`src/rtl/exec_pkg.sv`:
```
// Shared definitions for the execute stage: default widths, opcode encoding and FSM states.
package exec_pkg;

    localparam int DW_DEF = 8;
    localparam int AW_DEF = 4;
    localparam int OPW    = 4;

    localparam logic [OPW-1:0] OP_NOP = 4'd0;
    localparam logic [OPW-1:0] OP_ADD = 4'd1;
    localparam logic [OPW-1:0] OP_SUB = 4'd2;
    localparam logic [OPW-1:0] OP_AND = 4'd3;
    localparam logic [OPW-1:0] OP_OR  = 4'd4;
    localparam logic [OPW-1:0] OP_XOR = 4'd5;
    localparam logic [OPW-1:0] OP_SHL = 4'd6;
    localparam logic [OPW-1:0] OP_SHR = 4'd7;
    localparam logic [OPW-1:0] OP_MOV = 4'd8;
    localparam logic [OPW-1:0] OP_MUL = 4'd9;
    localparam logic [OPW-1:0] OP_CMP = 4'd10;

    typedef enum logic {
        ST_IDLE = 1'b0,
        ST_MUL  = 1'b1
    } state_t;

endpackage

```
`src/rtl/exec_stage_mul.sv`:
```
// Serial shift-add multiplier: one multiplier bit per clock, W clocks per product.
module mul_serial #(
    parameter int W = 8
) (
    input  logic           clk,
    input  logic           rst_n,
    input  logic           start,
    input  logic [W-1:0]   multiplicand,
    input  logic [W-1:0]   multiplier,
    output logic           done,
    output logic [2*W-1:0] product
);

    localparam int CW = (W > 1) ? $clog2(W) : 1;

    logic [2*W-1:0] mcand;
    logic [2*W-1:0] acc;
    logic [2*W-1:0] acc_next;
    logic [W-1:0]   mplier;
    logic [CW-1:0]  count;
    logic           busy;

    // mcand is shifted left each step, so it always equals multiplicand << count.
    always_comb begin
        acc_next = acc + (mplier[0] ? mcand : '0);
        done     = busy && (count == CW'(W - 1));
        product  = acc_next;
    end

    always_ff @(posedge clk) begin
        if (!rst_n) begin
            mcand  <= '0;
            acc    <= '0;
            mplier <= '0;
            count  <= '0;
            busy   <= 1'b0;
        end else if (start) begin
            mcand  <= {{W{1'b0}}, multiplicand};
            acc    <= '0;
            mplier <= multiplier;
            count  <= '0;
            busy   <= 1'b1;
        end else if (busy) begin
            acc    <= acc_next;
            mcand  <= mcand << 1;
            mplier <= mplier >> 1;
            count  <= count + CW'(1);
            if (done) begin
                busy <= 1'b0;
            end
        end
    end

endmodule

```
`src/rtl/exec_stage.sv`:
```
// Execute stage: single-cycle ALU plus serial MUL, driving the register file write port.
module exec_stage
    import exec_pkg::*;
#(
    parameter int DW = DW_DEF,
    parameter int AW = AW_DEF
) (
    input  logic           clk,
    input  logic           rst_n,
    input  logic           in_valid,
    output logic           in_ready,
    input  logic [OPW-1:0] op,
    input  logic [AW-1:0]  dst,
    input  logic [DW-1:0]  a,
    input  logic [DW-1:0]  b,
    input  logic [DW-1:0]  imm,
    input  logic           use_imm,
    output logic           wb_we,
    output logic [AW-1:0]  wb_dst,
    output logic [DW-1:0]  wb_data,
    output logic           flag_z,
    output logic           flag_c
);

    state_t          state;
    state_t          state_next;
    logic            accept;
    logic            mul_start;
    logic            mul_done;
    logic [2*DW-1:0] mul_product;
    logic [AW-1:0]   mul_dst;
    logic [DW-1:0]   b_op;
    logic [DW:0]     sum;
    logic [DW:0]     diff;
    logic [DW-1:0]   alu_res;
    logic            alu_c;
    logic            alu_we;
    logic            alu_flags;

    assign in_ready  = (state == ST_IDLE);
    assign accept    = in_valid && in_ready;
    assign mul_start = accept && (op == OP_MUL);
    assign b_op      = use_imm ? imm : b;
    assign sum       = {1'b0, a} + {1'b0, b_op};
    assign diff      = {1'b0, a} - {1'b0, b_op};

    always_ff @(posedge clk) begin
        if (!rst_n) begin
            state <= ST_IDLE;
        end else begin
            state <= state_next;
        end
    end

    always_comb begin
        state_next = state;
        case (state)
            ST_IDLE: if (mul_start) state_next = ST_MUL;
            ST_MUL:  if (mul_done)  state_next = ST_IDLE;
            default: state_next = ST_IDLE;
        endcase
    end

    // The top bit of the DW+1-bit difference is the borrow.
    always_comb begin
        alu_res   = '0;
        alu_c     = 1'b0;
        alu_we    = 1'b0;
        alu_flags = 1'b0;
        case (op)
            OP_ADD: begin alu_res = sum[DW-1:0];  alu_c = sum[DW];  alu_we = 1'b1; alu_flags = 1'b1; end
            OP_SUB: begin alu_res = diff[DW-1:0]; alu_c = diff[DW]; alu_we = 1'b1; alu_flags = 1'b1; end
            OP_AND: begin alu_res = a & b_op; alu_we = 1'b1; alu_flags = 1'b1; end
            OP_OR:  begin alu_res = a | b_op; alu_we = 1'b1; alu_flags = 1'b1; end
            OP_XOR: begin alu_res = a ^ b_op; alu_we = 1'b1; alu_flags = 1'b1; end
            OP_SHL: begin alu_res = {a[DW-2:0], 1'b0}; alu_c = a[DW-1]; alu_we = 1'b1; alu_flags = 1'b1; end
            OP_SHR: begin alu_res = {1'b0, a[DW-1:1]}; alu_c = a[0];    alu_we = 1'b1; alu_flags = 1'b1; end
            OP_MOV: begin alu_res = b_op; alu_we = 1'b1; end
            OP_CMP: begin alu_res = diff[DW-1:0]; alu_c = diff[DW]; alu_flags = 1'b1; end
            default: ;
        endcase
    end

    mul_serial #(.W(DW)) u_mul (
        .clk          (clk),
        .rst_n        (rst_n),
        .start        (mul_start),
        .multiplicand (a),
        .multiplier   (b_op),
        .done         (mul_done),
        .product      (mul_product)
    );

    // A MUL finishes only while in_ready is low, so it never collides with an accept.
    always_ff @(posedge clk) begin
        if (!rst_n) begin
            wb_we   <= 1'b0;
            wb_dst  <= '0;
            wb_data <= '0;
            flag_z  <= 1'b0;
            flag_c  <= 1'b0;
            mul_dst <= '0;
        end else begin
            wb_we <= 1'b0;
            if (mul_start) begin
                mul_dst <= dst;
            end
            if (accept && alu_we) begin
                wb_we   <= 1'b1;
                wb_dst  <= dst;
                wb_data <= alu_res;
            end
            if (accept && alu_flags) begin
                flag_z <= (alu_res == '0);
                flag_c <= alu_c;
            end
            if (mul_done) begin
                wb_we   <= 1'b1;
                wb_dst  <= mul_dst;
                wb_data <= mul_product[DW-1:0];
                flag_z  <= (mul_product[DW-1:0] == '0);
                flag_c  <= (mul_product[2*DW-1:DW] != '0);
            end
        end
    end

endmodule

```
`config.mk`:
```
export PLATFORM = ihp-sg13g2
export DESIGN_NAME = exec_stage
export DESIGN_NICKNAME = d
export VERILOG_FILES = /design/src/rtl/exec_pkg.sv /design/src/rtl/exec_stage_mul.sv /design/src/rtl/exec_stage.sv
export SDC_FILE = /design/constraint.sdc
export NUM_CORES = 1
export LEC_CHECK = 0
export BUFFER_PORTS_ARGS = -buffer_cell sg13g2_buf_4
export CORE_UTILIZATION = 41
export CTS_CLUSTER_SIZE = 4
export DETAILED_ROUTE_END_ITERATION = 12
export HOLD_SLACK_MARGIN = 0.02
export PLACE_DENSITY = 0.55
export REMOVE_ABC_BUFFERS = 1
export SLEW_MARGIN = 20
export SYNTH_ARGS = -nofsm -noshare
export SYNTH_HDL_FRONTEND = slang
export SYNTH_SLANG_ARGS = --single-unit
```
`constraint.sdc`:
```
create_clock -name clk -period 6.7 [get_ports clk]
set_input_delay 2.01 -clock clk [delete_from_list [all_inputs] [get_ports clk]]
set_output_delay 2.01 -clock clk [all_outputs]
set_load 0.005 [all_outputs]
```
# After elaboration in Yosys (flattened, before gate mapping)
# Index checks and enable logic that the tools add are counted.
# W data, S select, Z words.
dict set report totals {
  ff_bits 64
  in_bits 36
  output_inout_bits 16
  wordCells 73
}
dict set report op_classes {
  add_sub_neg 4
  n_eq_ne 11
  muxes 25
  bitwise_logic 5
  reduce_logical 15
}
# operator count
set ops {}
lappend ops {{$pmux W8 S8} 1}
lappend ops {{$mux W8} 7}
lappend ops {{$add A16 B16 Y16} 1}
lappend ops {{$eq A4 B3 Y1 const B} 4}
lappend ops {{$logic_not A8 Y1} 2}
lappend ops {{$mux W16} 1}
lappend ops {{$reduce_or A8 Y1} 2}
lappend ops {{$eq A4 B4 Y1 const B} 3}
lappend ops {{$mux W1} 12}
lappend ops {{$add A8 B8 Y9} 1}
lappend ops {{$sub A8 B8 Y9} 1}
lappend ops {{$and A8 B8 Y8} 1}
lappend ops {{$eq A4 B2 Y1 const B} 2}
lappend ops {{$mux W4} 2}
lappend ops {{$or A8 B8 Y8} 1}
lappend ops {{$reduce_bool A8 Y1} 1}
lappend ops {{$xor A8 B8 Y8} 1}
lappend ops {{$reduce_bool A2 Y1} 3}
lappend ops {{$logic_and A1 B1 Y1} 5}
lappend ops {{$eq A4 B1 Y1 const B} 1}
lappend ops {{$pmux W1 S4} 1}
lappend ops {{$reduce_or A2 Y1} 2}
lappend ops {{$add A3 B1 Y3 const B} 1}
lappend ops {{$eq A3 B3 Y1 const B} 1}
lappend ops {{other kinds (2)} 3}

# Longest topological paths before layout
# Gate-level depths: netlist of run 1.
dict set report logic_depth {
  ltp_word 6
  mapped_depth 16
  depth_no_buf 12
}

# Cells and area by module
# From an unflattened synthesis of run 1, not the netlist that was laid out.
dict set report hier_totals {
  cells_unflattened 808
  area_unflattened_um2 10379.4
}
# mod instances cells_each area_each_um2 seq_area_each_um2
set by_module_without_submodules {}
lappend by_module_without_submodules {mul_serial 1 403 5524.5 2155.5}
lappend by_module_without_submodules {exec_stage 1 405 4854.9 979.8}

# Worst setup path before layout of run 1
# No wires, ideal clock.
dict set report synth_timing {
  path_type {in2reg}
  startpoint {input port use_imm}
  endpoint {register wb_data[7]}
  setup_ps 119
  arrival_ps 3637
  t_required_ps 6581
  slack_ps 2944
  path_stages 14
  path_buffers 2
  cell_sequence {buf_1 mux2_1 buf_1 a21o_1 a221oi_1 o21ai_1 a22oi_1 o21ai_1 o21ai_1 a221oi_1 a21oi_1 nand2b_1 a21o_1 a21o_1}
}
dict set report synth_between {
  elab_chain_cells 5
  word_cells_on_any_way 9
  classes_between {2 x add/sub; 4 x mux; 3 x bitwise}
}
# element line_no
set synth_rtl {}
lappend synth_rtl {{start, declared} exec_stage.sv:17} ;# input logic use_imm,
lappend synth_rtl {{$mux W8 (*)} exec_stage.sv:43} ;# assign b_op = use_imm ? imm : b;
lappend synth_rtl {{$add A8 B8 Y9, or another cell as far along} exec_stage.sv:44} ;# assign sum = {1'b0, a} + {1'b0, b_op};
lappend synth_rtl {{$pmux W8 S8 (*)} exec_stage.sv:70} ;# case (op)
lappend synth_rtl {{$mux W8 (*)} exec_stage.sv:108} ;# if (accept && alu_we) begin
lappend synth_rtl {{$mux W8 (*)} exec_stage.sv:117} ;# if (mul_done) begin
lappend synth_rtl {{end signal, assigned} exec_stage.sv:111} ;# wb_data <= alu_res;
lappend synth_rtl {{end signal, assigned} exec_stage.sv:120} ;# wb_data <= mul_product[DW-1:0];
lappend synth_rtl {{end, declared} exec_stage.sv:20} ;# output logic [DW-1:0] wb_data,
# Mark *: on every way between the ends. The rest lies on a longest branch, timed or not. The select of a mux whose other input is x is not followed.
# A chain may end at the register's enable or synchronous reset.

# Worst setup path in the final report of run 1
dict set report layout_timing {
  startpoint {input port use_imm}
  endpoint {register flag_z}
}
dict set report layout_between {
  elab_chain_cells 6
  word_cells_on_any_way 10
  classes_between {2 x add/sub; 4 x mux; 3 x bitwise; 1 x reduce/logical}
}
# element line_no
set layout_rtl {}
lappend layout_rtl {{$mux W8 (*)} exec_stage.sv:43}
lappend layout_rtl {{$add A8 B8 Y9, or another cell as far along} exec_stage.sv:44}
lappend layout_rtl {{$pmux W8 S8 (*)} exec_stage.sv:70}
lappend layout_rtl {{$logic_not A8 Y1 (*)} exec_stage.sv:114} ;# flag_z <= (alu_res == '0);
lappend layout_rtl {{$mux W1 (*)} exec_stage.sv:113} ;# if (accept && alu_flags) begin
lappend layout_rtl {{$mux W1 (*)} exec_stage.sv:117}
lappend layout_rtl {{end signal, assigned} exec_stage.sv:114}
lappend layout_rtl {{end signal, assigned} exec_stage.sv:121} ;# flag_z <= (mul_product[DW-1:0] == '0);
lappend layout_rtl {{end, declared} exec_stage.sv:21} ;# output logic flag_z,
# Marked as above.

==> impl_metrics.csv, run 1 <==
group,metric,value,unit
clocking,post-cts-setup-buffer-count,0,
synth,yosysUniqueCellTypes,32,
floorplanning,start_util,41.9,%
synth,synthMuxAreaShare,3.19,%
cells_and_area,drive_gt1_share,7.40,%
cells_and_area,mostFrequentLayoutCells,"nor2_1, nand2_1, o21ai_1",
synth,ys_ff_latch,64,
job,cap_violations,0,
floorplanning,io-pin-count,52,
status,violations,"fanout limit",
floorplanning,fp.coreArea,24400,sq um
timing,holdWs,0.310,ns
clocking,cts_tree,"built",
critical_path,r2r_end,"u_mul.acc[15]",
timing,fin_ws,3.02,ns
pwr,p_switching,0.215,mW
synth,netlist_area,10200,sq um
cells_and_area,fill_cells,1540,
cells_and_area,nets,984,
status,outcome,"finished, violations left",
pwr,leakagePower,820,nW
placement,gp_congestion,0.543,
placement,hpwl,18800,um
critical_path,reg2reg_slack,3.92,ns
floorplanning,nWellTaps,0,
cells_and_area,stdcell_count,946,
timing,drv_fanout,1,
cells_and_area,final_common_cell,"nor2_1",
pwr,p_total,1.15,mW
routing,wl_metal4,1250,um
synth,synthXorXnorAreaFrac,7.38,%
routing,drc,0,
placement,port_buffers,51,
clocking,htreeDepth,4,
routing,wl_per_cell,24.6,um
routing,wl_metal3,9780,um
routing,firstDrtPassIters,7,
timing,fin_crit,3.68,ns
placement,pre_cts_ws,2.75,ns
timing,rsz0062_at_grt,"no",
routing,wl_metal2,12200,um
global_route,grt_max_degree,17,
synth,synthFlopType,"dfrbpq_1",
global_route,antenna_found_initial,0,
clocking,cts_repair_resize_count,0,
timing,setup_tns,0,ns
timing,skew,0.00820,ns
clocking,clock_sinks,64,
routing,final_antenna_net_count,0,
clocking,clock_latency,0.29,ns
floorplanning,die_w,193,um
critical_path,cp-end-kind,"register",
timing,relSlewSlack,81.5,%
floorplanning,dieArea,37200,sq um
critical_path,crit_arrival,3.84,ns
clocking,clockBufferDepth,2,
hold_path,hold_class,"register to register",
timing,final-setup-viol-count,0,
clocking,cts_root_buffer,"buf_8",
critical_path,reg2reg_depth,14,
pwr,clkPwrFrac,43.0,%
pwr,swShare,18.7,%
synth,yosys_warnings,1,
cells_and_area,area_growth,17.2,%
global_route,grtUsageTotal,8.62,%
synth,synth_compound_area_share,20.4,%
critical_path,cp.required,6.86,ns
global_route,grt_pass1_wl,37300,um
timing,tightest_slew,0.464,ns
pwr,p_comb_share,10.7,%
clocking,clkTransAtPathRegs,0.03,ns
pwr,power.internal,0.934,mW
pwr,seq_power_share,46.3,%
timing,maxSlewViolCount,0,
critical_path,critical_path_class,"input pin to register",
floorplanning,die_y,193,um
synth,syn_area_per_cell,12.3,sq um
routing,viasPerCell,6.21,
synth,synthSimpleGateAreaFrac,30.0,%
routing,first_iter_violations,383,
hold_path,worstHoldStart,"mul_dst[2]",
critical_path,startpoint_type,"input pin",
timing,fmaxAchievable,271,MHz
timing,fin_crit_sh,55.0,%
synth,synth-seq-area-share,30.6,%
cells_and_area,antenna-diode-count,0,
timing,hold_viol_final,0,
global_route,overflow,0,
critical_path,worstPathMaxFanout,7,
clocking,numCtsBuffers,17,
pwr,vdd_drop_max,2.37,mV
hold_path,holdPathEnd,"wb_dst[2]",
global_route,grt_pass1_vias,5787,
hold_path,whs_path_depth,2,
synth,synth_comb_area_leader,"simple AND/OR/NAND/NOR gates",
pwr,cellPowerDensity,95.9,nW/um^2
synth,syn_inst,833,
clocking,ctsHoldBuffers,0,
critical_path,r2r-start,"u_mul.mcand[7]",
floorplanning,num_rows,41,
placement,dp.cells,929,
routing,drt_wl_total,23300,um
routing,vias,5875,
-- metal layers --
layer   up-vias  global-route usage [%]  share of wire, %
Metal4        5                   0.360               5.4
Metal5        -                       0              0.13
Metal2     2638                    22.1                52
Metal3      201                    13.0                42
Metal1     3031                       -                 -
-- per-stage QoR --
step           util (%)  cell area (sq um)
2_1_floorplan         -              10000
3_3_place_gp       46.1              11200
3_5_place_dp       46.1              11200
4_1_cts            49.2              12000
5_1_grt            49.2              12000
6_report           49.2              12000
-- kinds of logic after synthesis --
kind of cell | after synthesis
compound gates | 212
other cells | 1
xor+xnor | 52
flops | 64
simple gates | 368
mux | 18
buf+inv | 118
-- Yosys cell counts (2+ instances only) --
| cell | instances | share of area, % |
|---|---|---|
| nor2_1 | 121 | 8.6 |
| or2_1 | 5 | 0.44 |
| dfrbpq_1 | 64 | 31 |
| and4_1 | 4 | 0.57 |
| or4_1 | 2 | 0.28 |
| nand2_1 | 93 | 6.6 |
| nand3_1 | 26 | 2.3 |
| a221oi_1 | 17 | 2.4 |
| nand4_1 | 18 | 1.9 |
| nand3b_1 | 3 | 0.37 |
| nor4_1 | 2 | 0.21 |
| a22oi_1 | 19 | 2.0 |
| nor2b_1 | 14 | 1.2 |
| mux2_1 | 18 | 3.2 |
| and2_1 | 33 | 2.9 |
| o21ai_1 | 88 | 7.8 |
| xor2_1 | 13 | 1.8 |
| buf_1 | 72 | 5.1 |
| and3_1 | 3 | 0.37 |
| xnor2_1 | 39 | 5.5 |
| nor3_1 | 28 | 2.5 |
| a21oi_1 | 78 | 6.9 |
| or3_1 | 4 | 0.50 |
| inv_1 | 33 | 1.8 |
| nand2b_1 | 11 | 0.98 |
| buf_4 | 3 | 0.43 |
| a21o_1 | 9 | 1.1 |
| buf_2 | 9 | 0.80 |
-- registers in the layout (all words and copies together), names as in the netlist --
signal,cells
u_mul.acc,16
u_mul.mcand,16
u_mul.mplier,8
wb_data,8
mul_dst,4
wb_dst,4
u_mul.count,3
flag_c,1
flag_z,1
state,1
u_mul.busy,1
wb_we,1
-- worst max-delay path by stage --
stage                     cells after the start           end    start  slack [ns]
after floorplan                               5  u_mul.acc[0]    op[3]        2.39
after global placement                       14    wb_data[7]  use_imm        2.80
after detailed placement                     14        flag_z  use_imm        2.75
after CTS                                    14    wb_data[7]  use_imm        3.05
after global routing                         14    wb_data[7]  use_imm        2.83
final                                        14        flag_z  use_imm        3.02
-- area by class of cell --
cell class / count / area [sq um] / share of cell area (%)
Timing Repair Buffer: 118 / 1230 / 10.2
Sequential cell: 64 / 3140 / 26.1
Tie cell: 64 / 464 / 3.87
Inverter: 33 / 180 / 1.50
Multi-Input combinational cell: 650 / 6240 / 52.0
Clock buffer: 17 / 749 / 6.25
-- critical path, stage by stage --
cell and delay, ns:
buf_4 0.09, mux2_1 0.21, buf_1 0.15, a21o_1 0.15, a221oi_1 0.17, o21ai_1 0.12, a22oi_1 0.14, o21ai_1 0.13
o21ai_1 0.15, a221oi_1 0.13, a21oi_1 0.09, nand2b_1 0.06, a21o_1 0.13, o21ai_1 0.10
-- power groups by stage --
| stage | logic, mW | registers (mW) | clock network [mW] |
|---|---|---|---|
| 3_5_place_dp | 0.122 | 0.537 | 0 |
| 6_report | 0.123 | 0.532 | 0.494 |
| 4_1_cts | 0.122 | 0.532 | 0.503 |
| 2_1_floorplan | 0.0677 | 0.537 | 0 |
| 5_1_grt | 0.136 | 0.533 | 0.518 |
| 3_3_place_gp | 0.122 | 0.537 | 0 |
Note: power is estimated with default switching activity, not from simulation.
==> run 2: changes to the inputs <==
- clock period: 6.7 -> 3.41 ns (I/O delays scaled with it)
==> run 2 against run 1 <==
  * Clock skew is 0.0032 ns lower
  * Critical path depth stayed put
  * Sequential power is 97% higher
  * Largest power group unchanged
  * Global-route usage is 0.28 points lower
  * Highest routed layer unchanged
  * Largest cell class unchanged
  * Non-clock buffer count is 1 higher
  * The run still ends with fanout limit unresolved
  * Combinational power is 94% higher
  * Register-to-register slack worse by 3.2 ns
  * Count of clock-buffer cells in the layout stayed put
  * Wire length is 1.9% lower
  * Total power is 97% higher
  * Utilization hardly changed
==> impl_metrics.csv, run 2 (same netlist as run 1, synthesis figures left out) <==
group,metric,value,unit
status,outcome,"finished, violations left",
status,violations,"fanout limit",
floorplanning,die_w,193,um
clocking,clock_sinks,64,
hold_path,worstHoldStart,"u_mul.acc[14]",
global_route,antenna_found_initial,0,
routing,wl_metal4,819,um
floorplanning,num_rows,41,
global_route,grt_pass1_wl,36100,um
routing,drt_wl_total,22800,um
timing,final-setup-viol-count,0,
critical_path,startpoint_type,"input pin",
timing,relSlewSlack,80.3,%
clocking,clkTransAtPathRegs,0.03,ns
global_route,overflow,0,
routing,wl_metal2,12200,um
critical_path,critical_path_class,"input pin to register",
critical_path,worstPathMaxFanout,7,
timing,hold_viol_final,0,
timing,fin_ws,0.689,ns
placement,pre_cts_ws,0.447,ns
floorplanning,io-pin-count,52,
global_route,grtUsageTotal,8.34,%
timing,drv_fanout,1,
routing,final_antenna_net_count,0,
timing,maxSlewViolCount,0,
cells_and_area,antenna-diode-count,0,
clocking,post-cts-setup-buffer-count,0,
pwr,leakagePower,824,nW
timing,setup_tns,0,ns
pwr,cellPowerDensity,188,nW/um^2
critical_path,cp-end-kind,"register",
timing,skew,0.00505,ns
clocking,cts_repair_resize_count,0,
cells_and_area,largest_registers,"u_mul.acc x16, u_mul.mcand x16",
cells_and_area,register_area,3140,sq um
critical_path,r2r-start,"u_mul.mcand[7]",
routing,first_iter_violations,302,
clocking,numCtsBuffers,17,
clocking,htreeDepth,4,
critical_path,r2r_end,"u_mul.acc[15]",
routing,vias,5852,
cells_and_area,area_growth,17.3,%
routing,firstDrtPassIters,5,
global_route,grt_max_degree,17,
placement,port_buffers,51,
hold_path,holdPathEnd,"u_mul.acc[14]",
timing,fin_crit,2.72,ns
clocking,cts_tree,"built",
cells_and_area,multiInputGateArea,6240,sq um
routing,wl_metal3,9800,um
pwr,p_total,2.26,mW
critical_path,crit_arrival,2.89,ns
cells_and_area,drive_gt1_share,7.39,%
global_route,grt_pass1_vias,5666,
cells_and_area,fill_cells,1517,
floorplanning,start_util,41.9,%
timing,tightest_slew,0.494,ns
pwr,vdd_drop_max,7.40,mV
floorplanning,fp.coreArea,24400,sq um
timing,holdWs,0.312,ns
critical_path,reg2reg_slack,0.70,ns
timing,rsz0062_at_grt,"no",
routing,drc,0,
timing,fin_crit_sh,79.8,%
placement,hpwl,18200,um
timing,fmaxAchievable,367,MHz
cells_and_area,mostFrequentLayoutCells,"nor2_1, nand2_1, o21ai_1",
floorplanning,nWellTaps,0,
clocking,cts_root_buffer,"buf_8",
floorplanning,die_y,193,um
hold_path,whs_path_depth,2,
placement,gp_congestion,0.538,
cells_and_area,final_common_cell,"nor2_1",
clocking,clock_latency,0.29,ns
critical_path,crit_path_start,"use_imm",
floorplanning,dieArea,37200,sq um
critical_path,cp.required,3.58,ns
cells_and_area,nets,985,
routing,wl_per_cell,24.1,um
routing,viasPerCell,6.18,
hold_path,hold_class,"register to register",
clocking,ctsHoldBuffers,0,
clocking,clockBufferDepth,2,
job,cap_violations,0,
critical_path,reg2reg_depth,14,
[run 2: cell types whose count changed in the layout (fill, tap and decap cells not counted)]
cell / previous run / this run
buf_1: 67 / 68
[run 2: how the worst max path moves through the flow]
stage / end / slack (ns) / cells after the start
after floorplan: u_mul.acc[0] / 0.08 / 5
after global placement: wb_data[6] / 0.53 / 14
after detailed placement: wb_data[6] / 0.45 / 14
after CTS: u_mul.acc[15] / 0.72 / 14
after global routing: u_mul.acc[15] / 0.39 / 14
final: wb_data[6] / 0.69 / 14
[run 2: worst max-delay path: stages]
cell,delay (ns)
buf_4,0.08
mux2_1,0.20
buf_1,0.19
and3_1,0.17
a221oi_1,0.06
o21ai_1,0.15
a22oi_1,0.11
o21ai_1,0.18
o21ai_1,0.10
xnor2_1,0.11
a221oi_1,0.19
nand4_1,0.18
nand4_1,0.09
o21ai_1,0.05
[run 2: area by class of cell]
| type | instances | area share [%] |
|---|---|---|
| flip-flops and latches | 64 | 26.1 |
| multi-input cells | 650 | 52.0 |
| inverters | 33 | 1.50 |
| repair buffers | 119 | 10.3 |
| clock buffers | 17 | 6.24 |
| tie cells | 64 | 3.87 |
[run 2: stage by stage]
| stage | cells | utilization, % | cell area, sq um |
|---|---|---|---|
| after floorplan | 811 | - | 10000 |
| after global placement | 930 | 46.1 | 11300 |
| after detailed placement | 930 | 46.1 | 11300 |
| after CTS | 947 | 49.2 | 12000 |
| after global routing | 947 | 49.2 | 12000 |
| final | 947 | 49.2 | 12000 |
[run 2: routing by layer]
layer,track usage [%],share of wire (%)
Metal3,12.9,43
Metal5,0,0.066
Metal4,0.216,3.6
Metal2,21.1,53
[run 2: report_power, final]
group	internal, mW	total (mW)	switching, mW
clock	0.700	0.974	0.273
sequential	1.04	1.05	0.00850
combinational	0.0975	0.239	0.142
==> run 3: changes to the inputs <==
- clock period: 3.41 -> 2.6 ns (I/O delays scaled with it)
==> run 3 against run 2 <==
  * The run still ends with fanout limit unresolved
  * Sequential power rose by 30%
  * Critical path depth did not move
  * Via count rose by 0.22%
  * Non-clock buffer count rose by 21
  * Clock skew rose by 0.00089 ns
  * Setup slack got worse by 0.42 ns
  * Register-to-register slack got worse by 0.43 ns
  * Combinational power rose by 34%
  * Die area did not move
  * Final cell count rose by 2.2%
  * Utilization rose by 0.70 points
==> impl_metrics.csv, run 3 (same netlist as run 1, synthesis figures left out) <==
group,metric,value,unit
floorplanning,die_w,193,um
timing,fmaxAchievable,429,MHz
routing,viasPerCell,6.06,
clocking,clockBufferDepth,2,
timing,holdWs,0.311,ns
timing,skew,0.00594,ns
global_route,overflow,0,
global_route,grt_pass1_vias,5931,
floorplanning,start_util,41.9,%
critical_path,slowest_delay,0.23,ns
critical_path,critical_path_class,"register to register",
placement,gp_congestion,0.537,
critical_path,cp.required,2.78,ns
pwr,vdd_drop_max,3.99,mV
floorplanning,die_y,193,um
floorplanning,nWellTaps,0,
placement,dp.cells,948,
global_route,grt_max_degree,17,
clocking,clock_latency,0.29,ns
cells_and_area,area_growth,19.0,%
timing,rsz0062_at_grt,"no",
critical_path,cp_slowest_cell,"dfrbpq_1",
placement,hpwl,18400,um
routing,first_iter_violations,416,
job,cap_violations,0,
status,outcome,"finished, violations left",
cells_and_area,fin_util,49.9,%
cells_and_area,nets,1006,
timing,hold_viol_final,0,
floorplanning,num_rows,41,
status,violations,"fanout limit",
clocking,cts_repair_resize_count,0,
timing,maxSlewViolCount,0,
clocking,numCtsBuffers,17,
cells_and_area,mostFrequentLayoutCells,"nor2_1, nand2_1, o21ai_1",
routing,drt_wl_total,22800,um
clocking,clkTransAtPathRegs,0.03,ns
critical_path,path_cells,"a22oi_1 -> o21ai_1 -> nand4_1 -> a22oi_1 -> a22oi_1 -> o21ai_1 -> a221oi_1 -> a221oi_1 -> buf_1 -> buf_1 -> nor3_1 -> nor4_2 -> mux2_1 -> nand2_1",
cells_and_area,stdcell_count,968,
critical_path,crit_top_cell,"a22oi_1",
clocking,ctsHoldBuffers,0,
clocking,htreeDepth,4,
routing,drc,0,
critical_path,startpoint_type,"register",
timing,setup_tns,0,ns
pwr,cellPowerDensity,244,nW/um^2
clocking,cts_root_buffer,"buf_8",
cells_and_area,final_common_cell,"nor2_1",
critical_path,cp_num_buf_inv,2,
placement,port_buffers,51,
cells_and_area,largest_registers,"u_mul.acc x16, u_mul.mcand x16",
timing,fin_crit_sh,89.6,%
global_route,grtUsageTotal,8.48,%
timing,tightest_slew,0.489,ns
cells_and_area,antenna-diode-count,0,
floorplanning,dieArea,37200,sq um
timing,final-setup-viol-count,0,
hold_path,hold_class,"register to register",
clocking,clock_sinks,64,
critical_path,cp-end-kind,"register",
critical_path,path_delay_family,"compound AO/OA/AOI/OAI gates",
routing,firstDrtPassIters,4,
floorplanning,fp.coreArea,24400,sq um
cells_and_area,drive_gt1_share,8.26,%
timing,fin_crit,2.33,ns
routing,final_antenna_net_count,0,
pwr,leakagePower,816,nW
timing,relSlewSlack,80.5,%
floorplanning,io-pin-count,52,
clocking,post-cts-setup-buffer-count,0,
routing,vias,5865,
global_route,grt_pass1_wl,37000,um
critical_path,worstPathMaxFanout,8,
global_route,antenna_found_initial,0,
routing,wl_per_cell,23.5,um
timing,drv_fanout,1,
clocking,cts_tree,"built",
critical_path,crit_arrival,2.51,ns
## run 3: cell count changes in the layout (fill, tap and decap cells not counted)
cell / delta
buf_1: +11
buf_2: +10
## run 3: report_power, final
part	total (mW)	internal, mW	switching [mW]
clock network	1.28	0.919	0.358
registers	1.37	1.36	0.0111
logic	0.320	0.134	0.186
total	2.97	2.41	0.555
## run 3: through the flow
stage	setup WS [ns]	total power, mW	cell area, sq um
after detailed placement	0.0201	1.70	11400
after CTS	0.208	2.99	12100
final	0.269	2.97	12200
after global routing	0.0194	3.07	12200
after floorplan	-0.484	1.56	10000
after global placement	0.0711	1.70	11400
## run 3: worst min-delay path, stage by stage (launching register included)
cell and delay, ns:
dfrbpq_1 0.17, nand3_1 0.04, a21oi_1 0.06
## run 3: layout make-up
class	instances	area [sq um]
clock buffers	17	749
fillers	1502	12200
inverters	33	180
multi-input cells	650	6240
flip-flops and latches	64	3140
tie cells	64	464
repair buffers	140	1400
## run 3: worst paths after layout
path | startpoint | endpoint | slack [ns] | cells after the start
worst max register to register | u_mul.mcand[0] | u_mul.acc[15] | 0.27 | 14
worst min register to register | u_mul.mplier[7] | u_mul.mplier[7] | 0.31 | 2
worst max-delay path | u_mul.mcand[0] | u_mul.acc[15] | 0.27 | 14
worst min-delay path | u_mul.mplier[7] | u_mul.mplier[7] | 0.31 | 2
## run 3: metal layers
metal,share of wire (%),wire length (um),GRT usage [%]
Metal5,0.061,14,0
Metal2,54,12400,21.7
Metal4,3.8,858,0.192
Metal3,42,9540,13.0
